The PDK used here is ASAP7 with modified .lib files: the timing, capacitance and power values were changed, while the .lef, .gds and wire RC files are unchanged. All results below are for the modified .lib, and differ from what the original PDK gives.

[config.mk]
export PLATFORM = asap7
export DESIGN_NAME = bram_port_master_flat
export DESIGN_NICKNAME = d
export VERILOG_FILES = /design/src/rtl/bram_port_master_if.sv /design/src/rtl/bram_port_master.sv /design/src/flat_wrapper.sv
export SDC_FILE = /design/constraint.sdc
export NUM_CORES = 1
export LEC_CHECK = 0
export ABC_AREA = 1
export BC_NLDM_LIB_FILES = /design/modified/asap7sc7p5t_AO_RVT_FF_nldm_211120.lib /design/modified/asap7sc7p5t_INVBUF_RVT_FF_nldm_220122.lib /design/modified/asap7sc7p5t_OA_RVT_FF_nldm_211120.lib /design/modified/asap7sc7p5t_SIMPLE_RVT_FF_nldm_211120.lib /design/modified/asap7sc7p5t_SEQ_RVT_FF_nldm_220123.lib
export BUFFER_PORTS_ARGS = -buffer_cell BUFx2_ASAP7_75t_R
export CAP_MARGIN = 10
export CORE_ASPECT_RATIO = 1.1
export CORE_MARGIN = 1.5
export CORE_UTILIZATION = 47
export CORNER = BC
export CTS_CLUSTER_DIAMETER = 10
export DETAILED_ROUTE_END_ITERATION = 6
export GPL_TIMING_DRIVEN = 0
export PLACE_DENSITY = 0.73
export SLEW_MARGIN = 40
export SYNTH_ARGS = -nofsm -noshare
export SYNTH_HDL_FRONTEND = slang
export SYNTH_SLANG_ARGS = --single-unit
export TNS_END_PERCENT = 50
[constraint.sdc]
# times in ps, capacitances in fF
create_clock -name clk_i -period 450 [get_ports clk_i]
set_input_delay 90 -clock clk_i [delete_from_list [all_inputs] [get_ports clk_i]]
set_output_delay 90 -clock clk_i [all_outputs]
set_load 5 [all_outputs]
[src/rtl/bram_port_master_if.sv]
// bram_intrf: one port of a single-clock BRAM (system_memory).
//   we   : write enable, driven by the master
//   addr : word address, driven by the master
//   din  : write data, driven by the master
//   dout : read data, driven by the memory; valid READ_LAT cycles after addr is sampled
interface bram_intrf #(
    parameter int unsigned ADDR_W = 10,
    parameter int unsigned DATA_W = 16
) ();
    logic              we;
    logic [ADDR_W-1:0] addr;
    logic [DATA_W-1:0] din;
    logic [DATA_W-1:0] dout;

    modport master (output we, output addr, output din, input dout);
    modport slave  (input we, input addr, input din, output dout);
endinterface

[src/rtl/bram_port_master.sv]
// bram_port_master: valid/ready request front-end for one BRAM port.
// Writes complete on their accept cycle with no response; reads are tracked
// through a READ_LAT-deep in-flight pipe and their data is buffered in a
// small response FIFO so the consumer may stall without losing data.
// Credit accounting (in-flight + buffered) guarantees the FIFO never overflows.
//
// Ports:
//   clk_i, rst_ni      clock, synchronous active-low reset
//   req_valid_i/ready_o request handshake; req_we_i, req_addr_i, req_wdata_i payload
//   rsp_valid_o/ready_i response handshake; rsp_rdata_o read data (FIFO head)
//   bram_m             master side of the BRAM port (we/addr/din out, dout in)
//   wr_count_o, rd_count_o  saturating fire counters, only with
//                      BRAM_PORT_MASTER_STATS_EN defined
module bram_port_master #(
    parameter int unsigned ADDR_W   = 10,
    parameter int unsigned DATA_W   = 16,
    parameter int unsigned READ_LAT = 2
) (
    input  logic              clk_i,
    input  logic              rst_ni,
    input  logic              req_valid_i,
    output logic              req_ready_o,
    input  logic              req_we_i,
    input  logic [ADDR_W-1:0] req_addr_i,
    input  logic [DATA_W-1:0] req_wdata_i,
    output logic              rsp_valid_o,
    output logic [DATA_W-1:0] rsp_rdata_o,
    input  logic              rsp_ready_i,
    bram_intrf.master         bram_m
`ifdef BRAM_PORT_MASTER_STATS_EN
    ,
    output logic [31:0]       wr_count_o,
    output logic [31:0]       rd_count_o
`endif
);

    localparam int unsigned FIFO_DEPTH = READ_LAT + 2;
    localparam int unsigned PTR_W      = (FIFO_DEPTH > 1) ? $clog2(FIFO_DEPTH) : 1;
    localparam int unsigned CNT_W      = $clog2(FIFO_DEPTH + 1);

    logic                fire;
    logic                rd_fire;
    logic                wr_fire;
    logic                push;
    logic                pop;

    logic [READ_LAT-1:0] inflight_q, inflight_d;
    logic [DATA_W-1:0]   fifo_mem_q [FIFO_DEPTH];
    logic [PTR_W-1:0]    wr_ptr_q, wr_ptr_d;
    logic [PTR_W-1:0]    rd_ptr_q, rd_ptr_d;
    logic [CNT_W-1:0]    count_q, count_d;
    logic [CNT_W-1:0]    used_q, used_d;
    logic                ready_q, ready_d;
    logic                rsp_valid_q, rsp_valid_d;

    // Pointer advance with wrap at FIFO_DEPTH (depth need not be a power of two)
    function automatic logic [PTR_W-1:0] ptr_inc(input logic [PTR_W-1:0] p);
        return (p == PTR_W'(FIFO_DEPTH - 1)) ? '0 : p + PTR_W'(1);
    endfunction

    // Request handshake; rst_ni gating keeps the BRAM write strobe low during reset
    assign fire    = req_valid_i & req_ready_o & rst_ni;
    assign rd_fire = fire & ~req_we_i;
    assign wr_fire = fire & req_we_i;

    assign bram_m.we   = wr_fire;
    assign bram_m.addr = req_addr_i;
    assign bram_m.din  = req_wdata_i;

    // Read data is on dout in the cycle the tracked read leaves the in-flight pipe
    assign push = inflight_q[READ_LAT-1];
    assign pop  = rsp_valid_q & rsp_ready_i;

    assign req_ready_o = ready_q;
    assign rsp_valid_o = rsp_valid_q;
    assign rsp_rdata_o = fifo_mem_q[rd_ptr_q];

    // In-flight read tracking pipe
    always_comb begin
        inflight_d    = '0;
        inflight_d[0] = rd_fire;
        for (int i = 1; i < int'(READ_LAT); i++) begin
            inflight_d[i] = inflight_q[i-1];
        end
    end

    // FIFO pointers, occupancy and credit count
    always_comb begin
        wr_ptr_d = wr_ptr_q;
        rd_ptr_d = rd_ptr_q;
        count_d  = count_q;
        used_d   = used_q;

        if (push) begin
            wr_ptr_d = ptr_inc(wr_ptr_q);
        end
        if (pop) begin
            rd_ptr_d = ptr_inc(rd_ptr_q);
        end

        case ({push, pop})
            2'b10:   count_d = count_q + CNT_W'(1);
            2'b01:   count_d = count_q - CNT_W'(1);
            default: count_d = count_q;
        endcase

        case ({rd_fire, pop})
            2'b10:   used_d = used_q + CNT_W'(1);
            2'b01:   used_d = used_q - CNT_W'(1);
            default: used_d = used_q;
        endcase

        // Registered so req_ready_o has no combinational path from req_* / rsp_ready_i
        ready_d     = (used_d < CNT_W'(FIFO_DEPTH));
        rsp_valid_d = (count_d != '0);
    end

    // Control state
    always_ff @(posedge clk_i) begin
        if (!rst_ni) begin
            inflight_q  <= '0;
            wr_ptr_q    <= '0;
            rd_ptr_q    <= '0;
            count_q     <= '0;
            used_q      <= '0;
            ready_q     <= 1'b0;
            rsp_valid_q <= 1'b0;
        end else begin
            inflight_q  <= inflight_d;
            wr_ptr_q    <= wr_ptr_d;
            rd_ptr_q    <= rd_ptr_d;
            count_q     <= count_d;
            used_q      <= used_d;
            ready_q     <= ready_d;
            rsp_valid_q <= rsp_valid_d;
        end
    end

    // Response data storage; contents are don't-care while the FIFO is empty
    always_ff @(posedge clk_i) begin
        if (push) begin
            fifo_mem_q[wr_ptr_q] <= bram_m.dout;
        end
    end

`ifdef BRAM_PORT_MASTER_STATS_EN
    logic [31:0] wr_cnt_q, wr_cnt_d;
    logic [31:0] rd_cnt_q, rd_cnt_d;

    // Saturating fire counters
    always_comb begin
        wr_cnt_d = wr_cnt_q;
        rd_cnt_d = rd_cnt_q;
        if (wr_fire && (wr_cnt_q != 32'hFFFF_FFFF)) begin
            wr_cnt_d = wr_cnt_q + 32'd1;
        end
        if (rd_fire && (rd_cnt_q != 32'hFFFF_FFFF)) begin
            rd_cnt_d = rd_cnt_q + 32'd1;
        end
    end

    always_ff @(posedge clk_i) begin
        if (!rst_ni) begin
            wr_cnt_q <= '0;
            rd_cnt_q <= '0;
        end else begin
            wr_cnt_q <= wr_cnt_d;
            rd_cnt_q <= rd_cnt_d;
        end
    end

    assign wr_count_o = wr_cnt_q;
    assign rd_count_o = rd_cnt_q;
`endif

endmodule

[src/flat_wrapper.sv]
// flat-port wrapper written by rule: the top's interface ports become plain ports
module bram_port_master_flat 
#(
    parameter int unsigned ADDR_W   = 10,
    parameter int unsigned DATA_W   = 16,
    parameter int unsigned READ_LAT = 2
)
  (clk_i, rst_ni, req_valid_i, req_ready_o, req_we_i, req_addr_i, req_wdata_i, rsp_valid_o, rsp_rdata_o, rsp_ready_i, bram_m_we, bram_m_addr, bram_m_din, bram_m_dout);
  bram_intrf #(.ADDR_W(ADDR_W), .DATA_W(DATA_W)) bram_m_i ();
  input  logic clk_i;
  input  logic rst_ni;
  input  logic req_valid_i;
  output logic req_ready_o;
  input  logic req_we_i;
  input  logic [ADDR_W-1:0] req_addr_i;
  input  logic [DATA_W-1:0] req_wdata_i;
  output logic rsp_valid_o;
  output logic [DATA_W-1:0] rsp_rdata_o;
  input  logic rsp_ready_i;
  output wire logic [$bits(bram_m_i.we)-1:0] bram_m_we;
  output wire logic [$bits(bram_m_i.addr)-1:0] bram_m_addr;
  output wire logic [$bits(bram_m_i.din)-1:0] bram_m_din;
  input wire logic [$bits(bram_m_i.dout)-1:0] bram_m_dout;
  assign bram_m_we = bram_m_i.we;
  assign bram_m_addr = bram_m_i.addr;
  assign bram_m_din = bram_m_i.din;
  assign bram_m_i.dout = bram_m_dout;
  bram_port_master #(.ADDR_W(ADDR_W), .DATA_W(DATA_W), .READ_LAT(READ_LAT)) u_core (.clk_i(clk_i), .rst_ni(rst_ni), .req_valid_i(req_valid_i), .req_ready_o(req_ready_o), .req_we_i(req_we_i), .req_addr_i(req_addr_i), .req_wdata_i(req_wdata_i), .rsp_valid_o(rsp_valid_o), .rsp_rdata_o(rsp_rdata_o), .rsp_ready_i(rsp_ready_i), .bram_m(bram_m_i));
endmodule
[asap7_excerpts/config.mk]
# From asap7/config.mk (excerpt)
# The design's config.mk overrides what is set with ?=.
export DONT_USE_CELLS          = *x1p*_ASAP7* *xp*_ASAP7*
export DONT_USE_CELLS          += SDF* ICG*
export PLACE_DENSITY ?= 0.60
export MIN_ROUTING_LAYER       ?= M2
export MIN_CLK_ROUTING_LAYER   ?= M4
export MAX_ROUTING_LAYER       ?= M7
[asap7_excerpts/tech.lef]
# From asap7/lef/asap7_tech_1x_201209.lef (excerpt)
LAYER M2
  TYPE ROUTING ;
  DIRECTION HORIZONTAL ;
  WIDTH 0.018 ;
  PITCH 0.045 0.036 ;
END M2
LAYER M3
  TYPE ROUTING ;
  DIRECTION VERTICAL ;
  PITCH 0.036 ;
  WIDTH 0.018 ;
END M3
LAYER M4
  TYPE ROUTING ;
  DIRECTION HORIZONTAL ;
  PITCH 0.048 ;
  WIDTH 0.024 ;
END M4
LAYER M5
  TYPE ROUTING ;
  DIRECTION VERTICAL ;
  PITCH 0.048 ;
  WIDTH 0.024 ;
END M5
LAYER M6
  TYPE ROUTING ;
  DIRECTION HORIZONTAL ;
  PITCH 0.064 ;
  WIDTH 0.032 ;
END M6
LAYER M7
  TYPE ROUTING ;
  DIRECTION VERTICAL ;
  PITCH 0.064 ;
  WIDTH 0.032 ;
  TYPE ROUTING ;
  DIRECTION VERTICAL ;
END M7
# From asap7/lef/asap7sc7p5t_28_R_1x_220121a.lef (excerpt)
SITE asap7sc7p5t
  CLASS CORE ;
  SIZE 0.054 BY 0.270 ;
END asap7sc7p5t
[asap7_excerpts/setRC.tcl]
# From asap7/setRC.tcl (excerpt)
# kohm/um and fF/um, for estimates until the routed wires are extracted.
set_layer_rc -layer M2 -resistance 4.62311E-02 -capacitance 1.84542E-01
set_layer_rc -layer M3 -resistance 3.63251E-02 -capacitance 1.53955E-01
set_layer_rc -layer M4 -resistance 2.03083E-02 -capacitance 1.89434E-01
set_layer_rc -layer M5 -resistance 1.93005E-02 -capacitance 1.71593E-01
set_layer_rc -layer M6 -resistance 1.18619E-02 -capacitance 1.76146E-01
set_layer_rc -layer M7 -resistance 1.25311E-02 -capacitance 1.47030E-01
set_wire_rc -signal -resistance 3.23151E-02 -capacitance 1.73323E-01
set_wire_rc -clock -resistance 5.13971E-02 -capacitance 1.44549E-01
[asap7_excerpts/modified/cells.lib]
/* Modified .lib (not the original ASAP7 values) */
/* An excerpt, not the whole library; the values are the modified ones that the flow read. It holds,
   for a selection of cell families, the type with the most instances after synthesis of run 1. Some
   cells of the worst setup path after layout of run 1 are included. Delay tables are given for some
   arcs of that path, cut to the rows and columns near its slews and loads. The other tables are
   samples, cut to their first index points. Units and nominal conditions, the same in each file,
   are given once. Other cells, attributes and tables are omitted. */
/* /design/modified/asap7sc7p5t_AO_RVT_FF_nldm_211120.lib (modified) */
library (asap7sc7p5t_AO_RVT_FF_nldm_211120) {
  delay_model : table_lookup;
  capacitive_load_unit (1,ff);
  leakage_power_unit : "1pW";
  time_unit : "1ps";
  voltage_unit : "1V";
  nom_voltage : 0.77;
  lu_table_template (delay_template_7x7_x1) {
    variable_1 : input_net_transition;
    variable_2 : total_output_net_capacitance;
  }
  power_lut_template (power_template_7x7_x1) {
    variable_1 : input_transition_time;
    variable_2 : total_output_net_capacitance;
  }
  cell (AO21x1_ASAP7_75t_R) {
    area : 0.08748;
    leakage_power () {
      value : 33.6262;
    }
    pin (Y) {
      direction : output;
      function : "(A1 * A2) + (B)";
      max_capacitance : 46.08;
      timing () {
        related_pin : "A1";
        timing_sense : positive_unate;
        timing_type : combinational;
        cell_fall (delay_template_7x7_x1) {
          index_1 ("20, 40, 80");
          index_2 ("0.72, 1.44");
          values ( \
            "16.3908, 18.3273", \
            "20.0942, 22.0743", \
            "25.4014, 27.5097" \
          );
        }
      }
      internal_power () {
        related_pin : "B";
        when : "(!A1 * !A2)";
        rise_power (power_template_7x7_x1) {
          index_1 ("5, 10");
          index_2 ("0.72, 1.44, 2.88");
          values ( \
            "0.0834572, 0.0873834, 0.0907883", \
            "0.0794499, 0.0826807, 0.0862049" \
          );
        }
      }
    }
    pin (A1) {
      direction : input;
      capacitance : 0.731609;
      rise_capacitance : 0.731609;
      fall_capacitance : 0.721684;
    }
    pin (A2) {
      direction : input;
      capacitance : 0.748324;
      rise_capacitance : 0.748324;
      fall_capacitance : 0.748121;
    }
    pin (B) {
      direction : input;
      capacitance : 0.748666;
      rise_capacitance : 0.739645;
      fall_capacitance : 0.748666;
    }
  }
}
/* /design/modified/asap7sc7p5t_INVBUF_RVT_FF_nldm_220122.lib (modified) */
library (asap7sc7p5t_INVBUF_RVT_FF_nldm_211120) {
  lu_table_template (delay_template_7x7_x1) {
    variable_1 : input_net_transition;
    variable_2 : total_output_net_capacitance;
  }
  cell (BUFx2_ASAP7_75t_R) {
    area : 0.0729;
    leakage_power () {
      value : 66.1037;
    }
    pin (Y) {
      direction : output;
      function : "A";
      max_capacitance : 92.16;
      timing () {
        related_pin : "A";
        timing_sense : positive_unate;
        timing_type : combinational;
        cell_rise (delay_template_7x7_x1) {
          index_1 ("10, 20, 40");
          index_2 ("2.88, 5.76, 11.52");
          values ( \
            "13.5123, 16.8363, 23.1207", \
            "15.7142, 19.0297, 25.3132", \
            "18.779, 22.1055, 28.449" \
          );
        }
        cell_fall (delay_template_7x7_x1) {
          index_1 ("20, 40, 80");
          index_2 ("5.76, 11.52, 23.04");
          values ( \
            "19.5763, 25.1635, 36.0711", \
            "23.6369, 29.2975, 40.219", \
            "29.2361, 35.0533, 45.9459" \
          );
        }
      }
    }
    pin (A) {
      direction : input;
      capacitance : 0.657828;
      rise_capacitance : 0.657828;
      fall_capacitance : 0.657445;
    }
  }
  cell (INVx1_ASAP7_75t_R) {
    area : 0.04374;
    leakage_power () {
      value : 16.9604;
    }
    pin (Y) {
      direction : output;
      function : "!A";
      max_capacitance : 46.08;
      timing () {
        related_pin : "A";
        timing_sense : negative_unate;
        timing_type : combinational;
        cell_fall (delay_template_7x7_x1) {
          index_1 ("40, 80, 160");
          index_2 ("2.88, 5.76, 11.52");
          values ( \
            "13.4599, 19.6199, 29.453", \
            "17.2951, 25.6514, 38.1852", \
            "22.0773, 33.0075, 49.9956" \
          );
        }
      }
    }
    pin (A) {
      direction : input;
      capacitance : 0.560647;
      rise_capacitance : 0.560616;
      fall_capacitance : 0.560647;
    }
  }
}
/* /design/modified/asap7sc7p5t_OA_RVT_FF_nldm_211120.lib (modified) */
library (asap7sc7p5t_OA_RVT_FF_nldm_211120) {
  lu_table_template (delay_template_7x7_x1) {
    variable_1 : input_net_transition;
    variable_2 : total_output_net_capacitance;
  }
  cell (OA21x2_ASAP7_75t_R) {
    area : 0.10206;
    leakage_power () {
      value : 85.243;
    }
    pin (Y) {
      direction : output;
      function : "(A1 * B) + (A2 * B)";
      max_capacitance : 92.16;
      timing () {
        related_pin : "A1";
        timing_sense : positive_unate;
        timing_type : combinational;
        cell_rise (delay_template_7x7_x1) {
          index_1 ("5, 10, 20");
          index_2 ("1.44, 2.88");
          values ( \
            "17.8315, 20.7166", \
            "19.4977, 22.3835", \
            "22.6922, 25.5483" \
          );
        }
      }
    }
    pin (A1) {
      direction : input;
      capacitance : 0.60599;
      rise_capacitance : 0.597918;
      fall_capacitance : 0.60599;
    }
    pin (A2) {
      direction : input;
      capacitance : 0.63552;
      rise_capacitance : 0.63552;
      fall_capacitance : 0.635453;
    }
    pin (B) {
      direction : input;
      capacitance : 0.623595;
      rise_capacitance : 0.623595;
      fall_capacitance : 0.616667;
    }
  }
}
/* /design/modified/asap7sc7p5t_SIMPLE_RVT_FF_nldm_211120.lib (modified) */
library (asap7sc7p5t_SIMPLE_RVT_FF_nldm_250407) {
  lu_table_template (delay_template_7x7) {
    variable_1 : input_net_transition;
    variable_2 : total_output_net_capacitance;
  }
  power_lut_template (power_template_7x7) {
    variable_1 : input_transition_time;
    variable_2 : total_output_net_capacitance;
  }
  cell (AND3x1_ASAP7_75t_R) {
    area : 0.08748;
    cell_leakage_power : 45.1376;
    leakage_power () {
      value : 45.1376;
    }
    pin (Y) {
      direction : output;
      function : "(A * B * C)";
      max_capacitance : 46.08;
      timing () {
        related_pin : "A";
        timing_sense : positive_unate;
        timing_type : combinational;
        cell_rise (delay_template_7x7) {
          index_1 ("5, 10");
          index_2 ("0.72, 1.44, 2.88");
          values ( \
            "16.9965, 19.7588, 24.4757", \
            "18.3515, 21.0985, 25.808" \
          );
        }
      }
    }
    pin (A) {
      direction : input;
      capacitance : 0.522658;
      rise_capacitance : 0.521938;
      fall_capacitance : 0.522658;
    }
    pin (B) {
      direction : input;
      capacitance : 0.489958;
      rise_capacitance : 0.489958;
      fall_capacitance : 0.481021;
    }
    pin (C) {
      direction : input;
      capacitance : 0.516334;
      rise_capacitance : 0.516334;
      fall_capacitance : 0.506782;
    }
  }
  cell (NAND2x1_ASAP7_75t_R) {
    area : 0.08748;
    cell_leakage_power : 25.558;
    leakage_power () {
      value : 25.558;
    }
    pin (Y) {
      direction : output;
      function : "(!A) + (!B)";
      max_capacitance : 46.08;
      timing () {
        related_pin : "B";
        timing_sense : negative_unate;
        timing_type : combinational;
        cell_rise (delay_template_7x7) {
          index_1 ("5, 10");
          index_2 ("0.72, 1.44");
          values ( \
            "5.48206, 7.31464", \
            "6.86741, 8.72642" \
          );
        }
      }
      internal_power () {
        related_pin : "B";
        rise_power (power_template_7x7) {
          index_1 ("5, 10, 20");
          index_2 ("0.72, 1.44");
          values ( \
            "0.207194, 0.22653", \
            "0.188973, 0.205749", \
            "0.182531, 0.192567" \
          );
        }
      }
    }
    pin (A) {
      direction : input;
      capacitance : 0.949502;
      rise_capacitance : 0.949502;
      fall_capacitance : 0.919873;
    }
    pin (B) {
      direction : input;
      capacitance : 0.950884;
      rise_capacitance : 0.949467;
      fall_capacitance : 0.950884;
    }
  }
  cell (NOR2x1_ASAP7_75t_R) {
    area : 0.08748;
    cell_leakage_power : 31.6523;
    leakage_power () {
      value : 31.6523;
    }
    pin (Y) {
      direction : output;
      function : "(!A * !B)";
      max_capacitance : 46.08;
      timing () {
        related_pin : "A";
        timing_sense : negative_unate;
        timing_type : combinational;
        cell_rise (delay_template_7x7) {
          index_1 ("5, 10");
          index_2 ("0.72, 1.44, 2.88");
          values ( \
            "4.94239, 6.31843, 9.00979", \
            "5.83015, 7.25011, 9.95494" \
          );
        }
      }
    }
    pin (A) {
      direction : input;
      capacitance : 0.969602;
      rise_capacitance : 0.936948;
      fall_capacitance : 0.969602;
    }
    pin (B) {
      direction : input;
      capacitance : 0.982729;
      rise_capacitance : 0.982729;
      fall_capacitance : 0.980985;
    }
  }
  cell (OR4x1_ASAP7_75t_R) {
    area : 0.10206;
    cell_leakage_power : 45.0715;
    leakage_power () {
      value : 45.0715;
    }
    pin (Y) {
      direction : output;
      function : "(A) + (B) + (C) + (D)";
      max_capacitance : 46.08;
      timing () {
        related_pin : "A";
        timing_sense : positive_unate;
        timing_type : combinational;
        cell_rise (delay_template_7x7) {
          index_1 ("5, 10, 20");
          index_2 ("0.72, 1.44");
          values ( \
            "9.66634, 11.6622", \
            "11.0475, 13.0457", \
            "12.9514, 14.9894" \
          );
        }
      }
    }
    pin (A) {
      direction : input;
      capacitance : 0.525544;
      rise_capacitance : 0.525544;
      fall_capacitance : 0.524304;
    }
    pin (B) {
      direction : input;
      capacitance : 0.490916;
      rise_capacitance : 0.481715;
      fall_capacitance : 0.490916;
    }
    pin (C) {
      direction : input;
      capacitance : 0.489867;
      rise_capacitance : 0.479733;
      fall_capacitance : 0.489867;
    }
    pin (D) {
      direction : input;
      capacitance : 0.504354;
      rise_capacitance : 0.493336;
      fall_capacitance : 0.504354;
    }
  }
}
/* /design/modified/asap7sc7p5t_SEQ_RVT_FF_nldm_220123.lib (modified) */
library (asap7sc7p5t_SEQ_RVT_FF_nldm_220123) {
  lu_table_template (delay_template_7x7) {
    variable_1 : input_net_transition;
    variable_2 : total_output_net_capacitance;
  }
  power_lut_template (passive_power_template_7x1) {
    variable_1 : input_transition_time;
  }
  cell (DFFHQNx1_ASAP7_75t_R) {
    area : 0.2916;
    leakage_power () {
      value : 106.996;
    }
    pin (QN) {
      direction : output;
      function : "IQN";
      max_capacitance : 46.08;
      timing () {
        related_pin : "CLK";
        timing_sense : non_unate;
        timing_type : rising_edge;
        cell_rise (delay_template_7x7) {
          index_1 ("10, 20");
          index_2 ("2.88, 5.76");
          values ( \
            "48.4794, 58.5302", \
            "51.3378, 61.3677" \
          );
        }
      }
    }
    pin (CLK) {
      direction : input;
      capacitance : 0.433268;
      rise_capacitance : 0.429483;
      fall_capacitance : 0.433268;
      internal_power () {
        when : "(!D * !QN)";
        fall_power (passive_power_template_7x1) {
          index_1 ("5, 10");
          values ( \
            "0.540154, 0.535794" \
          );
        }
      }
    }
    pin (D) {
      direction : input;
      capacitance : 0.51572;
      rise_capacitance : 0.51572;
      fall_capacitance : 0.513982;
    }
    ff (IQN,IQNN) {
      clocked_on : "CLK";
      next_state : "!D";
    }
  }
}
(results with the modified .lib)
; ---- Cells and area after synthesis of run 1, for the excerpt's cell types
[synth_cell_usage]
columns = lib_cell, count, total_area_um2
row1 = AO21x1, 96, 8.398
row2 = DFFHQNx1, 80, 23.328
row3 = NAND2x1, 58, 5.074
row4 = NOR2x1, 51, 4.461
row5 = BUFx2, 37, 2.697
row6 = OA21x2, 35, 3.572
row7 = INVx1, 15, 0.656
row8 = AND3x1, 5, 0.437
row9 = OR4x1, 1, 0.102
row10 = other types (14), 48, 5.832
row11 = total, 426, 54.558

; ---- Cell delays on the worst setup path of the routed design of run 1
; Extracted parasitics: loads include the wires, and delays are computed at the effective capacitance, not at the whole load.
[layout_path_start]
path_kind = flip-flop to output port
launch_clock_arrival_ps = 37.4
[layout_path_arcs]
columns = lib_cell, pins, edges, wire_delay_in_ps, input_transition_ps, fanout, load_fF, arc_delay_ps
row1 = DFFHQNx1, CLK -> QN, rise -> rise, 0.0, 13.6, 6, 4.83, 56.1
row2 = INVx1, A -> Y, rise -> fall, 0.3, 42.2, 5, 4.27, 16.5
row3 = BUFx2, A -> Y, fall -> fall, 0.3, 22.6, 10, 10.63, 23.6
row4 = AO21x1, A1 -> Y, fall -> fall, 0.9, 26.4, 1, 0.91, 18.1
row5 = AO21x1, B -> Y, fall -> fall, 0.1, 7.4, 1, 1.00, 14.4
row6 = NAND2x1, B -> Y, fall -> rise, 0.1, 7.8, 1, 1.23, 7.5
row7 = BUFx2, A -> Y, rise -> rise, 0.2, 11.0, 1, 5.26, 16.2
[layout_capture]
arrival_ps = 192.2
required_ps = 360.0
setup_slack_ps = 167.8

(results with the modified .lib)
==> summary.md, run 1 <==
| Metric | Value |
|---|---|
| Status | complete, no violations |
| Design area | 63.3 um^2 |
| Post-Syn Area | 54.6 um^2 |
| CP peak stage delay | 56 ps |
| Flop pwr share | 0.413 |
| Top Layer Used | M5 |
| Setup ws final | 168 ps |
| Total CTS buffers | 9 |
| Critical path, cell by cell | INVx1, BUFx2, AO21x1, AO21x1, NAND2x1, BUFx2 |
| Slew @ Worst Pin | between 60 and 70 ps |
| Vias in the first global route | 3702 |
| Normalized max-slew margin | 0.811 |
| Post-Syn Nets | 473 |
| Final Max Slew Viols | 0 |
| Avg WL per Cell | 1.85 um |
| Final hold vios | 0 |
| Placed Cells | 573 |
| Logic pwr share | 0.364 |
| Iteration count of the initial detailed-routing pass | 3 |
| Cells after Synth | 426 |
| DR vias | 3741 |
| First-pass GRT wire length | around 1800 um |
| Core area | 114 um^2 |
| # resized after CTS | 0 |
| Synth-to-Final Area Change | 16.1% |
| Nets | 549 |
| Register bit count reported by yosys | 80 |
| Cell row count | 41 |
| P_sw | around 0.24 mW |
| Cts hold-fix bufs | 0 |
| Setup TNS | 0 ps |
| M4 WL | 85 um |
| Vias per std cell | 6.35 |
| Postcts setup bufs | 0 |
| Commonest non-fill, non-tap cells in the layout | BUFx2 (102), AO21x1 (96), DFFHQNx1 (80) |
| M3 routed WL | 524 um |
| Port bufs | 65 |
| DRC | 0 |
| WL M2 | 413 um |
| Switching Share | 0.394 |
| WP data required | 360 ps |
| Commonest non-fill, non-tap cell in the layout | BUFx2 |
| Ratio of cells with drive above 1 in the final layout | 0.367 |
| Worst EP arrival | 192 ps |
| MaxCap Viol Count | 0 |
| ANT cells | 0 |
| Crit-path slowest cell | DFFHQNx1 |
| Internal Power | 0.374 mW |
| Syn_area_per_cell | 0.128 um^2 |
| Crit start category | flop |
| Routability Congestion | approximately 0.54 |
| Iteration-0 DRC Markers | 50 |
| Sequential area share after synthesis | 0.428 |
| Unique masters post-synth | 23 |
| Final setup viols | 0 |
| Layout Cells excl Fill | 589 |
| Crit path kind | flop to primary output |
| DP Wirelength | 781 um |
| Clock Sinks | 80 |
| YS warnings | 1 |
| Clock group share of total power | 0.223 |
| LEAKAGE | 25.2 nW |
| Minimum clock period | 282 ps |
| Maximum clock frequency | roughly 3500 MHz |
| Initial Utilization | 0.480 |
| Drt total wl | roughly 1100 um |
| CTS tree | done |
| Largest net degree at the start of global routing | 14 |
| Clock Pin Slew Worst Setup and Hold Paths | 14 ps |
| Unrepaired setup endpoints after global routing | false |
| CP Capture Type | primary output |
| I/O pins | between 90 and 100 |
| Insertion delay to the later sink of the worst-skew pair | 37 ps |
| Die width | about 13 um |
| Max FO, Critical Path | 10 |
| Number of H-tree levels | 3 |
| Die ar. | around 190 um^2 |
| GRT overflow | 0 |
| Die Ht | 14.3 um |
| Post-DP Area | just over 60 um^2 |
| Max rail drop VDD | 3.58 mV |
| Worst slack at placement | 210 ps |
| Hold Path Class | flop to flop |
| Hold_ws | 32.9 ps |
| Clock buffer depth | 2 |
| Worst Skew | 2.34 ps |
| Power Density | 9760 mW/mm^2 |
| Root Driver | BUFx4 |
| Number of fill cells | approximately 640 |
| Final period utilization | 0.627 |
| Routed Antenna Nets | 0 |
| GRT Total Usage | 0.0712 |
==> critical path: cells and delay by family (launching register included) <==
| kind | cells | cell delay [ps] |
|---|---|---|
| buf+inv | 3 | 56 |
| flops | 1 | 56 |
| compound gates | 2 | 32 |
| simple gates | 1 | 7 |
==> state kept, by name (all words and copies together) (netlist names), named ones only <==
register / flops
u_core.fifo_mem_q: 64
u_core.count_q: 3
u_core.used_q: 3
u_core.inflight_q: 2
u_core.rd_ptr_q: 2
u_core.wr_ptr_q: 2
u_core.req_ready_o: 1
u_core.rsp_valid_o: 1
==> per-layer routing <==
metal / vias up / GRT usage
M3: 198 / 0.141
M4: 69 / 0.0223
M1: 1516 / -
M2: 1958 / 0.149
M5: 0 / 0.0349
M6: 0 / 0
M7: - / 0
==> final cells by class <==
type	instances	area [um^2]	share of cell area
clock inverter	3	0.248	0.00391
sequential	80	23.3	0.368
inverter	22	1.12	0.0177
buffer	50	4.07	0.0642
tap	82	2.39	0.0378
clock buffer	13	1.39	0.0219
multi-input combinational	274	26.0	0.411
timing repair buffer	65	4.74	0.0748
==> synth_stat cells (all sizes together) <==
library cell	number	area (um^2)
DFFHQN	80	23.3
AND2	3	0.321
OA21	35	3.57
AO21	96	8.40
NAND2	59	5.22
NOR3	9	1.57
AOI21	5	0.583
BUF	50	4.07
AND4	2	0.204
INV	22	1.12
NOR2	59	5.63
OR4	1	0.102
AND3	5	0.437
==> power groups by stage <==
| stage | Sequential, mW | Clock [mW] | Combinational, mW |
|---|---|---|---|
| 3_5_place_dp | 0.262 | 0 | 0.227 |
| 3_3_place_gp | 0.262 | 0 | 0.225 |
| 6_report | 0.255 | 0.138 | 0.225 |
| 5_1_grt | 0.257 | 0.146 | 0.237 |
| 2_1_floorplan | 0.260 | 0 | 0.181 |
| 4_1_cts | 0.256 | 0.139 | 0.227 |
==> per-stage QoR <==
step	util	total power, mW
after floorplan	-	0.441
after global placement	0.543	0.487
after detailed placement	0.543	0.488
after CTS	0.558	0.622
after global routing	0.558	0.640
final	0.558	0.618
==> worst paths after layout <==
| check | slack (ps) | from | cells past startpoint | to |
|---|---|---|---|---|
| worst max-delay path | 168 | flop | 6 | rsp_rdata_o[0] |
| worst min-delay path | 33 | u_core.inflight_q[0] | 1 | u_core.inflight_q[1] |
| worst max register to register | 297 | u_core.inflight_q[1] | 4 | u_core.fifo_mem_q[3][1] |
| worst min register to register | 33 | u_core.inflight_q[0] | 1 | u_core.inflight_q[1] |
==> logic make-up after synthesis <==
| logic type | Yosys count | synth area share |
|---|---|---|
| and+or+nand+nor | 138 | 0.247 |
| buffers and inverters | 72 | 0.0951 |
| DFF | 80 | 0.428 |
| AOI/OAI and AO/OA | 136 | 0.230 |
No activity file was read; power rests on OpenSTA's default activity.
==> inputs of run 2 (changes only) <==
--- a/config.mk
+++ b/config.mk
@@ -16,7 +16,7 @@
 export CTS_CLUSTER_DIAMETER = 10
 export DETAILED_ROUTE_END_ITERATION = 6
 export GPL_TIMING_DRIVEN = 0
-export PLACE_DENSITY = 0.73
+export PLACE_DENSITY = 0.76
 export SLEW_MARGIN = 40
 export SYNTH_ARGS = -nofsm -noshare
 export SYNTH_HDL_FRONTEND = slang
==> constraint.sdc (replaced) <==
# times in ps, capacitances in fF
create_clock -name clk_i -period 250 [get_ports clk_i]
set_input_delay 50 -clock clk_i [delete_from_list [all_inputs] [get_ports clk_i]]
set_output_delay 50 -clock clk_i [all_outputs]
set_load 5 [all_outputs]
(results with the modified .lib)
==> run 2 against run 1 <==
Compared with the run above: clock-buffer cell count is 3 lower; flip-flop and latch count stayed put; routed wire length is 1.9% higher; largest power group unchanged; clock power rose by 58%; largest cell class unchanged; highest routed layer unchanged; first-iteration DRC count increased by 8.0%; core utilization shrank 0.26 points; clock skew barely moved.
==> summary.md, run 2 (synthesis gave the netlist of run 1 again) <==
| Metric | Value |
|---|---|
| Number of H-tree levels | 3 (unchanged) |
| Flop pwr share | 0.425 (+0.012) |
| I/O pins | 92 (unchanged) |
| DP Wirelength | 807 um (+3.4%) |
| Synth-to-Final Area Change | 15.5% |
| Cts hold-fix bufs | 0 (unchanged) |
| CP Capture Type | primary output |
| Iteration-0 DRC Markers | 54 (+8.0%) |
| CP delay by family, top | flip-flops |
| Clock group share of total power | 0.201 (-0.022) |
| Unrepaired setup endpoints after global routing | false |
| GRT overflow | 0 (unchanged) |
| R2r setup slk | 98 ps (-199 ps) |
| Drt total wl | 1110 um (+1.9%) |
| Max rail drop VDD | 5.96 mV (+67%) |
| Final setup viols | 0 (unchanged) |
| Max reg flops | 64 (unchanged) |
| Routability Congestion | 0.547 (+1.9%) |
| Top reg by flops | u_core.fifo_mem_q |
| Commonest non-fill, non-tap cell in the layout | BUFx2 |
| Core area | 114 um^2 (unchanged) |
| Logic pwr share | 0.374 (+0.010) |
| MaxCap Viol Count | 0 (unchanged) |
| Die Ht | 14.3 um (unchanged) |
| Area of the multi-input gates | 26.0 um^2 (unchanged) |
| P_sw | 0.430 mW (+76%) |
| DR vias | 3849 (+2.9%) |
| Die width | 13.3 um (unchanged) |
| Normalized max-slew margin | 0.807 (-0.00387) |
| Crit start category | flop |
| Crit-path slowest cell | DFFHQNx1 |
| Register area | 23.3 um^2 (unchanged) |
| Utilization after layout | 0.555 (-0.00257) |
| Hold Path Class | input pin to flop |
| Vias in the first global route | 3771 (+1.9%) |
| Worst Skew | 2.32 ps (-0.0195 ps) |
| Die ar. | 190 um^2 (unchanged) |
| Max FO, Critical Path | 10 (unchanged) |
| Internal Power | 0.653 mW (+74%) |
| Hold_sp | bram_m_dout[8] |
| Hold path cells | 2 (+1) |
| # resized after CTS | 0 (unchanged) |
| DRC | 0 (unchanged) |
| Routed Antenna Nets | 0 (unchanged) |
| Clock Pin Slew Worst Setup and Hold Paths | 14 ps (about the same) |
| Layout Cells excl Fill | 588 (-0.17%) |
| Number of fill cells | 611 (-5.1%) |
| Worst reg2reg path startpoint | u_core.inflight_q[1] |
| Worst path bufs/invs | 3 (unchanged) |
| WP data required | 200 ps (-160 ps) |
| Maximum clock frequency | 4130 MHz |
| GRT Total Usage | 0.0709 (-0.000315) |
| Clock Sinks | 80 (unchanged) |
| Initial Utilization | 0.480 (unchanged) |
| Vias per std cell | 6.55 (+3.1%) |
| Crit path kind | flop to primary output |
| Ratio of cells with drive above 1 in the final layout | 0.362 (-0.00520) |
| Commonest non-fill, non-tap cells in the layout | BUFx2 (102), AO21x1 (96), DFFHQNx1 (80) |
| Slew @ Worst Pin | 61.7 ps (+1.24 ps) |
| Cell row count | 41 (unchanged) |
| R2r worst-path depth | 4 (unchanged) |
| CP peak stage delay | 57 ps (about the same) |
| Crit. path cell count | 6 (unchanged) |
| LEAKAGE | 25.0 nW (-0.82%) |
| Setup TNS | 0 ps (unchanged) |
| Postcts setup bufs | 0 (unchanged) |
| M4 WL | 100 um (+18%) |
| Root Driver | BUFx4 |
| Final period utilization | 0.969 |
| Switching Share | 0.397 (+0.00281) |
| Final hold vios | 0 (unchanged) |
| Clock buffer depth | 2 (unchanged) |
| Total CTS buffers | 9 (unchanged) |
| Critical path, cell by cell | INVx1, BUFx2, AO21x1, AO21x1, NAND2x1, BUFx2 |
| First-pass GRT wire length | 1760 um (-0.40%) |
| Largest net degree at the start of global routing | 13 (-1) |
| WL M2 | 392 um (-5.1%) |
| CTS tree | done |
| Biggest regs | u_core.fifo_mem_q x64, u_core.count_q x3, u_core.used_q x3 |
| Power Density | 17200 mW/mm^2 (+76%) |
| Status | complete, no violations |
| Insertion delay to the later sink of the worst-skew pair | 38 ps (about the same) |
| Nets | 549 (unchanged) |
| ANT cells | 0 (unchanged) |
| Avg WL per Cell | 1.89 um (+2.1%) |
| R2r endpoint | u_core.fifo_mem_q[3][1] |
| M3 routed WL | 546 um (+4.2%) |
| Minimum clock period | 242 ps |
| Port bufs | 65 (unchanged) |
| Placed Cells | 573 (unchanged) |
| Final Max Slew Viols | 0 (unchanged) |
| Hold path endpoint | u_core.fifo_mem_q[2][8] |
| Total power | 1.08 mW (+75%) |
| Iteration count of the initial detailed-routing pass | 2 (-1) |
| Worst EP arrival | 192 ps (about the same) |
-- run 2: worst max path at each step --
stage               from         endpoint  slack [ps]
finish              flop  rsp_rdata_o[15]           8
global route        flop  rsp_rdata_o[15]           1
CTS                 flop   rsp_rdata_o[0]           8
detailed placement  flop   rsp_rdata_o[0]          50
global placement    flop   rsp_rdata_o[0]          52
floorplan           flop   rsp_rdata_o[0]          70
-- run 2: cell type report --
type,instances,area share
inverter,22,0.0178
multi-input combinational,274,0.413
timing repair buffer,65,0.0752
clock buffer,10,0.0164
sequential,80,0.370
buffer,50,0.0645
tap,82,0.0379
clock inverter,5,0.00486
-- run 2: routing by layer --
metal	vias up	share of wire	global-route usage
M4	77	0.090	0.0232
M3	241	0.49	0.143
M1	1515	-	-
M5	0	0.066	0.0349
M7	-	0	0
M6	0	0	0
M2	2016	0.35	0.145
-- run 2: worst reg2reg max path, stage by stage, from the launching register on --
cell and delay (ps):
DFFHQNx1 56, NOR2x1 18, NAND2x1 20, BUFx2 26
OA21x2 23
-- run 2: power by group through the flow --
stage	Clock [mW]	Sequential [mW]	Combinational, mW
global route	0.235	0.463	0.425
detailed placement	0	0.472	0.408
global placement	0	0.471	0.405
finish	0.218	0.460	0.405
floorplan	0	0.468	0.326
CTS	0.220	0.460	0.409
-- run 2: per-stage QoR --
stage | hold WS [ps] | setup WS (ps) | area, um^2
2_1_floorplan | 32.0 | 70.1 | 54.6
3_3_place_gp | 32.6 | 51.6 | 61.7
3_5_place_dp | 32.5 | 49.8 | 61.7
4_1_cts | 22.1 | 7.73 | 63.0
5_1_grt | 19.9 | 1.40 | 63.0
6_report | 22.3 | 7.87 | 63.0
